--- src/rtl/xmint_arb_mux.sv ---
// rtl/xmint_arb_mux.sv - N-channel packet-locking arbiter/mux with a single registered output stage
module xmint_arb_mux #(
  parameter int N              = 3,
  parameter int MUX_DATA_WIDTH = 32,
  parameter int ARB_MODE       = 1,
  localparam int SEL_W         = $clog2(N)
) (
  input  logic                                clk,
  input  logic                                rst,
  input  logic [N-1:0]                        in_valid,
  input  logic [N-1:0][MUX_DATA_WIDTH-1:0]    in_data,
  input  logic [N-1:0]                        in_last,
  output logic [N-1:0]                        in_ready,
  output logic                                out_valid,
  output logic [MUX_DATA_WIDTH-1:0]           out_data,
  output logic                                out_last,
  output logic [SEL_W-1:0]                    out_sel,
  input  logic                                out_ready
);

  localparam logic [0:0]       ST_UNLOCKED = 1'b0;
  localparam logic [0:0]       ST_LOCKED   = 1'b1;
  localparam logic [SEL_W-1:0] LAST_CH     = SEL_W'(N - 1);

  logic [0:0]                r_state;
  logic [SEL_W-1:0]          r_lock_ch;
  logic [SEL_W-1:0]          r_ptr;
  logic                      r_out_valid;
  logic [MUX_DATA_WIDTH-1:0] r_out_data;
  logic                      r_out_last;
  logic [SEL_W-1:0]          r_out_sel;

  logic                      w_load_en;
  logic                      w_found;
  logic [SEL_W-1:0]          w_gidx;
  logic [N-1:0]              w_grant;
  logic                      w_accept;
  logic                      w_last;
  int                        w_idx;

  assign w_load_en = !r_out_valid || out_ready;

  // Pick the granted channel: the lock owner while locked, otherwise first valid from r_ptr upward
  // (scanning downward in priority so the last assignment is the nearest channel to r_ptr).
  always_comb begin
    w_found = 1'b0;
    w_gidx  = '0;
    w_idx   = 0;
    if (r_state == ST_LOCKED) begin
      w_found = in_valid[r_lock_ch];
      w_gidx  = r_lock_ch;
    end else begin
      for (int k = N - 1; k >= 0; k--) begin
        w_idx = int'(r_ptr) + k;
        if (w_idx >= N) w_idx = w_idx - N;
        if (in_valid[w_idx]) begin
          w_found = 1'b1;
          w_gidx  = SEL_W'(w_idx);
        end
      end
    end
  end

  // One-hot grant and ready; nothing is accepted while reset is asserted.
  always_comb begin
    w_grant = '0;
    if (w_found) w_grant[w_gidx] = 1'b1;
    in_ready = (!rst && w_load_en) ? w_grant : '0;
  end

  assign w_accept = w_found && w_load_en && !rst;
  assign w_last   = in_last[w_gidx];

  // Output register stage plus lock/pointer state updates.
  always_ff @(posedge clk) begin
    if (rst) begin
      r_out_valid <= 1'b0;
      r_out_data  <= '0;
      r_out_last  <= 1'b0;
      r_out_sel   <= '0;
      r_ptr       <= '0;
      r_lock_ch   <= '0;
      r_state     <= ST_UNLOCKED;
    end else begin
      if (w_load_en) begin
        if (w_accept) begin
          r_out_valid <= 1'b1;
          r_out_data  <= in_data[w_gidx];
          r_out_last  <= w_last;
          r_out_sel   <= w_gidx;
        end else begin
          r_out_valid <= 1'b0;
        end
      end
      if (w_accept) begin
        if (w_last) begin
          r_state <= ST_UNLOCKED;
          if (ARB_MODE == 1) begin
            r_ptr <= (w_gidx == LAST_CH) ? '0 : w_gidx + 1'b1;
          end
        end else begin
          r_state   <= ST_LOCKED;
          r_lock_ch <= w_gidx;
        end
      end
    end
  end

  assign out_valid = r_out_valid;
  assign out_data  = r_out_data;
  assign out_last  = r_out_last;
  assign out_sel   = r_out_sel;

endmodule

--- config.mk ---
export PLATFORM = ihp-sg13g2
export DESIGN_NAME = xmint_arb_mux
export DESIGN_NICKNAME = d
export VERILOG_FILES = /design/src/rtl/xmint_arb_mux.sv
export SDC_FILE = /design/constraint.sdc
export NUM_CORES = 1
export LEC_CHECK = 0
export BUFFER_PORTS_ARGS = -buffer_cell sg13g2_buf_4
export CAP_MARGIN = 0
export CORE_AREA = 24 24 137 112
export CTS_CLUSTER_SIZE = 7
export DETAILED_ROUTE_END_ITERATION = 6
export DIE_AREA = 0 0 161 136
export PLACE_DENSITY = 0.83
export SLEW_MARGIN = 15
export SYNTH_ARGS = -nofsm -noshare
export SYNTH_HDL_FRONTEND = slang
export SYNTH_SLANG_ARGS = --single-unit
--- constraint.sdc ---
create_clock -name clk -period 1.6 [get_ports clk]
set_input_delay 0 -clock clk [delete_from_list [all_inputs] [get_ports clk]]
set_output_delay 0 -clock clk [all_outputs]
set_load 0.01 [all_outputs]
# Yosys cells after proc, flatten, opt, wreduce, memory -nomap -nowiden
# Index checks and enable logic that the tools add are counted.
# W data, S select, Z words.
dict set report word_totals {
  ff_bits 41
  input_bits 105
  elab_cells 70
}
dict set report op_classes {
  add_sub_neg 6
  magnitude_cmp 9
  n_eq_ne 1
  n_mux 36
  n_bitwise 1
  reduce_logical 10
}
# cell count
set ops {}
lappend ops {{$mux W32} 7}
lappend ops {{$lt A32 B4 Y1 const B} 3}
lappend ops {{$bmux W32 S2} 1}
lappend ops {{$mux W1} 15}
lappend ops {{$bmux W1 S2} 5}
lappend ops {{$mux W2} 5}
lappend ops {{$sub A3 B2 Y4 const B} 2}
lappend ops {{$ge A3 B2 Y1 const B} 2}
lappend ops {{$lt A2 B3 Y1 const B} 2}
lappend ops {{$mux W3} 2}
lappend ops {{$reduce_and A2 Y1} 3}
lappend ops {{$logic_and A1 B1 Y1} 4}
lappend ops {{$add A2 B1 Y3 const B} 1}
lappend ops {{$add A2 B2 Y3 const B} 1}
lappend ops {{$sub A2 B2 Y3 const B} 1}
lappend ops {{$add A2 B1 Y2 const B} 1}
lappend ops {{$demux W1 S2} 1}
lappend ops {{$eq A2 B2 Y1 const B} 1}
lappend ops {{$ge A2 B1 Y1 const B} 1}
lappend ops {{$ge A2 B2 Y1 const B} 1}
lappend ops {{$logic_not A1 Y1} 2}
lappend ops {{$logic_or A1 B1 Y1} 1}
lappend ops {{$not A1 Y1} 1}

# Depth between registers and ports, before layout
# Gate-level depths: netlist (run 1).
dict set report depth {
  word_depth 17
  depth_mapped 9
}

# Least setup slack after synthesis (run 1)
# Ideal clock, no wire load.
dict set report synth_timing {
  kind {register to register}
  start {reg r_state}
  end {reg r_ptr[1]}
  setup_time_ps 122
  arrival_ps 1073
  t_required_ps 1478
  setup_slack_ps 405
  path_stages_with_launch 8
  path_buffers 1
  period_less_slack_ps 1195
  cell_sequence {dfrbpq_1 -> nand2b_1 -> a21oi_1 -> a21o_1 -> buf_4 -> mux2_1 -> a22oi_1 -> mux2_1}
}
dict set report synth_via {
  elab_chain_len 4
  elab_cells_between_ends 10
  cone_classes {1 x add/sub; 1 x eq/ne; 5 x mux; 3 x reduce/logical}
}
# item line
set synth_rtl {}
lappend synth_rtl {{from (decl)} 25} ;# logic [0:0] r_state;
lappend synth_rtl {{from (signal assigned)} 83} ;# r_state <= ST_UNLOCKED;
lappend synth_rtl {{from (signal assigned)} 97} ;# r_state <= ST_UNLOCKED;
lappend synth_rtl {{from (signal assigned)} 102} ;# r_state <= ST_LOCKED;
lappend synth_rtl {{$mux W2 / $mux W1 (equally long branches)} 49} ;# if (r_state == ST_LOCKED) begin
lappend synth_rtl {{$bmux W1 S2 / $logic_and A1 B1 Y1 (equally long branches)} {72, 71}}
lappend synth_rtl {{$mux W1 (implied by the code) / $logic_and A1 B1 Y1 (equally long branches)} {72, 71}}
lappend synth_rtl {{$reduce_and A2 Y1 (no line)} --}
lappend synth_rtl {{to (signal assigned)} 99} ;# r_ptr <= (w_gidx == LAST_CH) ? '0 : w_gidx + 1'b1;
lappend synth_rtl {{to (decl)} 27} ;# logic [SEL_W-1:0] r_ptr;
# Several ways; a longest one is shown, not always the timed one. The select of a mux whose other input is x is not followed.
# A chain may end at the register's enable or synchronous reset.

# Worst setup path after layout (run 1)
dict set report layout_timing {
  start {reg r_lock_ch[1]}
  end {out in_ready[0]}
}
dict set report layout_via {
  elab_chain_len 7
  elab_cells_between_ends 11
  cone_classes {2 x order compare; 8 x mux; 1 x reduce/logical}
}
# item line
set layout_rtl {}
lappend layout_rtl {{from (decl)} 26} ;# logic [SEL_W-1:0] r_lock_ch;
lappend layout_rtl {{from (signal assigned)} 103} ;# r_lock_ch <= w_gidx;
lappend layout_rtl {{$mux W2} 49}
lappend layout_rtl {{$lt A2 B3 Y1 (implied by the code) / $ge A2 B1 Y1 (equally long branches)} 67} ;# if (w_found) w_grant[w_gidx] = 1'b1;
lappend layout_rtl {{$logic_and A1 B1 Y1 (implied by the code)} 67}
lappend layout_rtl {{$mux W1 (implied by the code)} 67}
lappend layout_rtl {{$demux W1 S2} 67}
lappend layout_rtl {{$mux W3 (*)} 67}
lappend layout_rtl {{$mux W3 (*)} 68} ;# in_ready = (!rst && w_load_en) ? w_grant : '0;
lappend layout_rtl {{to (decl)} 13} ;# output logic [N-1:0] in_ready,
# Mark *: on every way between the ends. The rest lies on a longest branch, timed or not. The select of a mux whose other input is x is not followed.

==> flow_summary.yaml, run 1 <==
logic_synthesis:
  synthDistinctLibCells: 26
  synth_top_area_cell: "dfrbpq_1"
  synth_area_leaders: "dfrbpq_1 (46%), a21oi_1 (9.9%), o21ai_1 (8.0%), a221oi_1 (7.6%), and2_1 (5.8%)"
  yosysSeqAreaShare_pct: 45.6
  ys.flop_type: "dfrbpq_1"
  synth_area_um2: 4410
  avgSynthCellArea_um2: 15.7
  ys_ff_latch: 41
  yosys.area.top_type_share_pct: 45.6
  yosysWarnings: 1
  syn_inst: 281
layout:
  layout_common_cells: "buf_4 (152), a21oi_1 (48), dfrbpq_1 (41), tiehi (41), o21ai_1 (39)"
  syn_to_final_growth_pct: 59.0
  drive_above_1_share_pct: 32.5
  fin_cells: 492
  fin_nets: 592
  fill_cells: 447
  mostFrequentLayoutCell: "buf_4"
  antenna_cells: 0
power_and_ir_drop:
  switching_share_pct: 22.6
  pwr-share-comb_pct: 26.2
  internal-power_w: 0.00214
  p_leak_nw: 205
  cellPowerDensity_nw_per_um2: 395
  peakVddDrop_mv: 3.73
  sequentialPowerShare_pct: 56.9
  p_clk_share_pct: 16.9
  p_sw_w: 0.000625
worst_hold_path:
  hp-class: "input pin to flip-flop"
  worstHoldStart: "in_data[52]"
  min_to: "out_data[20]"
  holdPathStages: 3
route:
  wl_metal4_um: 481
  drt-metal2-wl_mm: 8.10
  routed_wl_mm: 13.8
  viasPerCell: 5.43
  route.metal3.wl_mm: 5.20
  drt_iter0_drc: 186
  ant_nets: 0
  wl_per_cell_um: 28.0
  drc_errors: 0
  drt_first_pass_iters: 4
  dr_total_vias: 2673
sta:
  slew_viol_final: 0
  finalCritPeriodShare_pct: 91.5
  rsz0062_at_grt: "no"
  fin_crit_ns: 1.46
  finalSetupTns_ns: 0
  drv_fanout: 0
  worstMarginPinSlew_ns: 0.270
  report.final.hold_viol_count: 0
  fmax_ghz: 0.683
  slew_headroom_pct: 89.2
  finalClockSkew_ns: 0.00554
  setup_violations: 0
clock_network:
  htree_levels: 3
  cts_tree: "done"
  clockBufferDepth: 2
  cts_buffers: 9
  path_clk_slew_ns: 0.05
  cts.sinks: 41
  clock_latency_ns: 0.23
  clockRootBuffer: "buf_4"
run_status:
  status: "finished clean"
setup_path:
  critPathCaptureType: "output pin"
  crit_required_ns: 1.60
  rr_endpoint: "out_data[24]"
  critPathKind: "flip-flop to output pin"
  rrSetupSlack_ns: 0.15
  reg2regPathDepth: 7
  start_kind: "flip-flop"
  rr_startpoint: "r_state"
  crit_fanout: 8
  cp.arrival_ns: 1.46
die:
  ios: 144
  die-area_um2: 21900
  chipWidth_um: 161
  die_h_um: 136
  taps: 0
  core_um2: 9380
  start_util_pct: 47.0
  rows: 22
placed_design:
  dp_hpwl_mm: 11.7
  place_congestion: 0.591
  dp_cells: 470
  numPortBuffers: 143
global_route:
  grt_pass1_wl_mm: 19.6
  grt_usage_pct: 8.29
  antenna_found_initial: 0
  grt_max_degree: 9
  grt_pass1_vias: 2711
  grt.overflow.total: 0
run:
  drv_cap: 0
-- synthesized netlist by cell type (all sizes together), types with 3 or more instances --
cell type and instances:
nand2 15, a21oi 48, nor2b 10, and2 28
a221oi 23, a22oi 3, nand2b 3, inv 15
dfrbpq 41, a21o 4, nor2 4, mux2 14
o21ai 39, buf 26
-- worst max-delay path by stage --
stage / start / end
after floorplan: r_state / r_ptr[1]
after global placement: r_state / out_data[10]
after detailed placement: r_state / out_data[13]
after CTS: r_lock_ch[1] / in_ready[2]
after global routing: r_lock_ch[1] / in_ready[0]
final: r_lock_ch[1] / in_ready[0]
-- through the flow --
step	utilization (%)	power [W]	area (um2)	hold slack, ns	setup slack [ns]
after floorplan	-	0.00194	4700	0.124	0.405
after global placement	72.0	0.00228	6760	0.168	0.194
after detailed placement	72.0	0.00230	6760	0.177	0.158
after CTS	74.2	0.00277	6960	0.0107	0.110
after global routing	74.7	0.00289	7010	0.00220	0.0111
final	74.7	0.00277	7010	0.0251	0.136
-- registers in the layout, summed over array words and instances (netlist names) --
register,count
out_valid,1
out_last,1
out_sel,2
r_ptr,2
out_data,32
r_state,1
r_lock_ch,2
-- metal layers --
metal / vias to the layer above / share of wire (%) / GRT usage [%]
Metal1: 1411 / - / -
Metal2: 1190 / 59 / 23.2
Metal3: 72 / 38 / 11.4
Metal4: 0 / 3.5 / 0.192
Metal5: - / 0 / 0
-- cell families after synthesis --
group	share of synthesized area, %
flip-flops	45.6
AND/OR/NAND/NOR	13.3
multiplexers	5.77
AO/OA/AOI/OAI	27.4
buffers and inverters	7.70
other	0.165
-- power groups by stage --
stage | registers, W | clock network [W] | logic, W
floorplan | 0.00160 | 0 | 0.000342
global placement | 0.00159 | 0 | 0.000692
detailed placement | 0.00159 | 0 | 0.000707
CTS | 0.00157 | 0.000480 | 0.000713
global route | 0.00158 | 0.000522 | 0.000787
finish | 0.00157 | 0.000467 | 0.000726
-- repair_timing --
| item | in CTS | in global routing |
|---|---|---|
| gates resized for setup | 0 | 1 |
| hold buffers | 2 | 0 |
| setup buffers | 0 | 4 |
| endpoints found under the setup margin | 0 | 4 |
| hold endpoints to repair | 5 | 0 |
-- critical path, stage by stage (launching register included) --
cell	delay, ns
dfrbpq_1	0.23
nor2b_1	0.10
o21ai_1	0.13
and4_1	0.23
buf_2	0.15
buf_1	0.18
and2_1	0.12
buf_4	0.09
-- final cells by class --
class	count	area (um2)	area share, %
repair buffers	181	2390	34.2
multi-input cells	198	2050	29.3
flip-flops and latches	41	2010	28.7
tie cells	41	298	4.25
clock buffers	9	131	1.86
inverters	15	87.1	1.24
clock inverters	7	38.1	0.544
No activity file was read; power rests on OpenSTA's default activity.
==> inputs of run 2 (changes only) <==
--- a/config.mk
+++ b/config.mk
@@ -7,11 +7,11 @@
 export LEC_CHECK = 0
 export BUFFER_PORTS_ARGS = -buffer_cell sg13g2_buf_4
 export CAP_MARGIN = 0
-export CORE_AREA = 24 24 137 112
+export CORE_AREA = 24 24 133 109
 export CTS_CLUSTER_SIZE = 7
 export DETAILED_ROUTE_END_ITERATION = 6
-export DIE_AREA = 0 0 161 136
-export PLACE_DENSITY = 0.83
+export DIE_AREA = 0 0 157 133
+export PLACE_DENSITY = 0.88
 export SLEW_MARGIN = 15
 export SYNTH_ARGS = -nofsm -noshare
 export SYNTH_HDL_FRONTEND = slang
==> constraint.sdc (replaced) <==
create_clock -name clk -period 1.7 [get_ports clk]
set_input_delay 0 -clock clk [delete_from_list [all_inputs] [get_ports clk]]
set_output_delay 0 -clock clk [all_outputs]
set_load 0.01 [all_outputs]
==> run 2 against run 1 <==
Worst setup slack improved by 0.17 ns; critical path type is now flip-flop to flip-flop; worst hold slack got worse by 0.0063 ns; highest routed layer is now Metal5; first-iteration DRC count increased by 19%; sequential power decreased by 6%.
==> flow_summary.yaml, run 2 (synthesis results as in run 1) <==
sta:
  slew_viol_final: 0
  setup_ws_ns: 0.301
  setup_violations: 0
  fin_crit_ns: 1.40
  finalCritPeriodShare_pct: 82.3
  finalSetupTns_ns: 0
  worstMarginPinSlew_ns: 0.219
  drv_fanout: 0
  fmax_ghz: 0.715
  report.final.hold_viol_count: 0
  rsz0062_at_grt: "no"
  finalClockSkew_ns: 0.00715
  slew_headroom_pct: 91.3
power_and_ir_drop:
  cellPowerDensity_nw_per_um2: 373
  peakVddDrop_mv: 3.94
  p_leak_nw: 164
setup_path:
  rrSetupSlack_ns: 0.30
  cp_num_buf_inv: 2
  critPathCaptureType: "flip-flop"
  crit_chain: "nand2b_1 -> and2_1 -> o21ai_1 -> buf_1 -> buf_1 -> and2_1 -> a221oi_1 -> a21oi_1"
  crit_fanout: 8
  reg2regPathDepth: 8
  cp.arrival_ns: 1.50
  start_kind: "flip-flop"
  crit_slowest_cell: "dfrbpq_1"
  crit_required_ns: 1.80
  max_stage_delay_ns: 0.23
  critPathTopFamily: "buffers and inverters"
  path_depth: 8
  critPathKind: "flip-flop to flip-flop"
global_route:
  grt_usage_pct: 8.96
  grt_pass1_wl_mm: 20.2
  grt_max_degree: 9
  grt_pass1_vias: 2703
  antenna_found_initial: 0
  grt.overflow.total: 0
layout:
  layout_common_cells: "buf_4 (152), a21oi_1 (48), dfrbpq_1 (41), tiehi (41), o21ai_1 (39)"
  register_area_um2: 2010
  antenna_cells: 0
  mostFrequentLayoutCell: "buf_4"
  fin_cells: 487
  fin_nets: 587
  multi_input_area_um2: 2050
  largest_reg_flops: 32
  drive_above_1_share_pct: 32.2
  syn_to_final_growth_pct: 57.7
  fill_cells: 372
worst_hold_path:
  holdPathStages: 3
  hp-class: "input pin to flip-flop"
route:
  routed_wl_mm: 14.0
  dr_total_vias: 2645
  route.metal3.wl_mm: 5.46
  viasPerCell: 5.43
  drt-metal2-wl_mm: 8.03
  drt_iter0_drc: 222
  top_layer: "Metal5"
  drc_errors: 0
  wl_per_cell_um: 28.7
  drt_first_pass_iters: 4
  ant_nets: 0
  wl_metal4_um: 472
die:
  ios: 144
  start_util_pct: 50.9
  die_h_um: 133
  core_um2: 8650
  rows: 21
  chipWidth_um: 157
  die-area_um2: 20900
  taps: 0
clock_network:
  cts_setup_buffers: 0
  clock_latency_ns: 0.23
  cts_buffers: 9
  htree_levels: 3
  cts.sinks: 41
  clockBufferDepth: 2
  clockRootBuffer: "buf_4"
  path_clk_slew_ns: 0.05
  cts_tree: "done"
placed_design:
  numPortBuffers: 143
  dp_hpwl_mm: 12.1
  dp_cells: 469
  place_congestion: 0.604
  place_ws_ns: 0.321
run:
  drv_cap: 0
run_status:
  status: "finished clean"
## run 2: tightest hold or removal path: stages
cell and delay [ns]:
buf_4 0.06, a221oi_1 0.10, a21oi_1 0.06
## run 2: timing repair
item | CTS | global route
endpoints found under the hold margin | 4 | 1
hold buffers | 1 | 1
resized for setup | 0 | 0
## run 2: power by group
part	switching (W)	total [W]	internal, W
Combinational	0.000311	0.000673	0.000362
Sequential	0.0000449	0.00148	0.00144
Clock	0.000229	0.000435	0.000207
Total	0.000585	0.00259	0.00201
## run 2: cell type report
type | count | area share (%)
flip-flops and latches | 41 | 28.9
repair buffers | 176 | 33.6
clock inverters | 7 | 0.548
tie cells | 41 | 4.28
clock buffers | 9 | 1.88
multi-input cells | 198 | 29.5
inverters | 15 | 1.25
## run 2: worst paths after layout
path               startpoint           end
setup reg to reg     r_ptr[0]  out_data[28]
setup / recovery     r_ptr[0]  out_data[28]
hold reg to reg   out_data[4]   out_data[4]
hold / removal    in_data[55]  out_data[23]
## run 2: metrics by stage
stage	hold WS [ns]	util [%]	area, um2	total power (W)
after floorplan	0.124	-	4700	0.00183
after global placement	0.156	78.0	6750	0.00214
after detailed placement	0.160	78.0	6750	0.00217
after CTS	0.0160	80.2	6930	0.00260
after global routing	0.00155	80.3	6950	0.00270
final	0.0188	80.3	6950	0.00259
## run 2: per-layer routing
metal   up-vias  track usage (%)
Metal2     1173             24.2
Metal1     1401                -
Metal4        2                0
Metal3       69             12.9
Metal5        -                0
==> inputs of run 3 (changes only) <==
--- a/config.mk
+++ b/config.mk
@@ -7,11 +7,11 @@
 export LEC_CHECK = 0
 export BUFFER_PORTS_ARGS = -buffer_cell sg13g2_buf_4
 export CAP_MARGIN = 0
-export CORE_AREA = 24 24 133 109
+export CORE_AREA = 24 24 142 116
 export CTS_CLUSTER_SIZE = 7
 export DETAILED_ROUTE_END_ITERATION = 6
-export DIE_AREA = 0 0 157 133
-export PLACE_DENSITY = 0.88
+export DIE_AREA = 0 0 166 140
+export PLACE_DENSITY = 0.8
 export SLEW_MARGIN = 15
 export SYNTH_ARGS = -nofsm -noshare
 export SYNTH_HDL_FRONTEND = slang
==> constraint.sdc (replaced) <==
create_clock -name clk -period 1.2 [get_ports clk]
set_input_delay 0 -clock clk [delete_from_list [all_inputs] [get_ports clk]]
set_output_delay 0 -clock clk [all_outputs]
set_load 0.01 [all_outputs]
==> run 3 against run 2 <==
Worst hold slack worse by 0.0027 ns; fmax rose by 4.5%; largest power group unchanged; sequential power grew 42%; utilization is 5.3 points lower; power rose by 52%; first-iteration DRC count is 14% higher; the run now ends with negative setup slack unresolved; non-clock buffer count is 38 higher; clock-buffer cell count did not move; clock skew rose by 0.0015 ns; sequential cell count is the same; cell count up 7.8%.
==> flow_summary.yaml, run 3 (synthesis results as in run 1) <==
setup_path:
  crit_fanout: 7
  crit_slowest_cell: "dfrbpq_2"
  cp.arrival_ns: 1.44
  critPathCaptureType: "flip-flop"
  reg2regPathDepth: 8
  max_stage_delay_ns: 0.22
  start_kind: "flip-flop"
  critPathKind: "flip-flop to flip-flop"
  worstSetupStartpoint: "r_lock_ch[1]"
  crit_chain: "nor2b_1 -> o21ai_1 -> nand4_1 -> buf_2 -> buf_1 -> a21oi_1 -> o21ai_1 -> a21oi_1"
  rrSetupSlack_ns: -0.14
  crit_required_ns: 1.30
  rr_startpoint: "r_lock_ch[1]"
global_route:
  grt_max_degree: 9
  grt_pass1_wl_mm: 21.7
  antenna_found_initial: 0
  grt_usage_pct: 8.34
  grt.overflow.total: 0
  grt_pass1_vias: 3007
route:
  drc_errors: 0
  routed_wl_mm: 15.5
  wl_per_cell_um: 29.5
  drt_first_pass_iters: 4
  dr_total_vias: 2925
  drt_iter0_drc: 252
  route.metal3.wl_mm: 5.38
  viasPerCell: 5.57
  top_layer: "Metal4"
  wl_metal4_um: 908
  drt-metal2-wl_mm: 9.18
  ant_nets: 0
layout:
  fin_nets: 625
  utilization_pct: 75.0
  mostFrequentLayoutCell: "buf_4"
  antenna_cells: 0
  layout_common_cells: "buf_4 (153), a21oi_1 (48), tiehi (41)"
  fill_cells: 426
  register_area_um2: 2020
  multi_input_area_um2: 2080
  drive_above_1_share_pct: 39.6
  fin_cells: 525
  largest_reg_flops: 32
  syn_to_final_growth_pct: 74.1
die:
  taps: 0
  die_h_um: 140
  die-area_um2: 23200
  ios: 144
  rows: 23
  chipWidth_um: 166
  core_um2: 10200
  start_util_pct: 43.1
clock_network:
  cts_buffers: 9
  clockBufferDepth: 2
  path_clk_slew_ns: 0.05
  htree_levels: 3
  cts.sinks: 41
  clock_latency_ns: 0.23
  cts_tree: "done"
  clockRootBuffer: "buf_4"
run:
  drv_cap: 0
placed_design:
  numPortBuffers: 143
  dp_cells: 482
  place_congestion: 0.591
  place_ws_ns: -0.0542
  dp_hpwl_mm: 12.0
sta:
  fmax_ghz: 0.747
  setup_ws_ns: -0.138
  setup_violations: 39
  slew_headroom_pct: 91.5
  report.final.hold_viol_count: 0
  fin_crit_ns: 1.34
  slew_viol_final: 0
  finalClockSkew_ns: 0.00864
  rsz0062_at_grt: "yes"
  worstMarginPinSlew_ns: 0.213
  drv_fanout: 0
  finalCritPeriodShare_pct: 112
run_status:
  failed_checks: "negative setup slack"
  status: "complete, but fails checks"
power_and_ir_drop:
  p_leak_nw: 243
  cellPowerDensity_nw_per_um2: 515
  peakVddDrop_mv: 7.25
worst_hold_path:
  hp-class: "input pin to flip-flop"
  holdPathStages: 3
  worstHoldStart: "out_ready"
[run 3: report_power, final]
group / switching, W / internal, W
clock: 0.000329 / 0.000293
sequential: 0.0000603 / 0.00204
combinational: 0.000507 / 0.000720
total: 0.000897 / 0.00305
[run 3: metrics by stage]
step	hold slack (ns)	cell area (um2)	power [W]	TNS [ns]
after floorplan	0.124	4700	0.00259	0
after detailed placement	0.174	6980	0.00314	-0.993
final	0.0161	7670	0.00395	-2.92
after global placement	0.172	6980	0.00311	-0.0766
after CTS	0.00608	7530	0.00389	-0.938
after global routing	0.00213	7670	0.00412	-6.91
[run 3: area by class of cell]
type	instances	share of cell area, %
timing repair buffer	214	39.4
multi-input combinational	198	27.1
inverter	15	1.14
tie	41	3.88
clock inverter	7	0.497
clock buffer	9	1.70
sequential	41	26.3
[run 3: worst paths after layout]
kind / endpoint
setup / recovery: out_data[9]
hold / removal: out_valid
setup reg to reg: out_data[9]
hold reg to reg: out_data[9]
[run 3: worst max-delay path: cells and delay by family, from the launching register on]
family	cells	cell delay [ns]
buf+inv	2	0.29
flops	1	0.22
compound gates	4	0.41
simple gates	2	0.28
[run 3: repair_timing]
| action | CTS | global route |
|---|---|---|
| hold buffers | 1 | 0 |
| resized for setup | 36 | 18 |
| pin swaps | 48 | 22 |
| endpoints found under the setup margin | 40 | 43 |
| endpoints found under the hold margin | 2 | 0 |
| setup buffers | 22 | 7 |
[run 3: per-layer routing]
layer,track usage [%],up-vias
Metal1,-,1481
Metal2,23.6,1321
Metal3,10.9,123
Metal4,0.619,0
Metal5,0,-
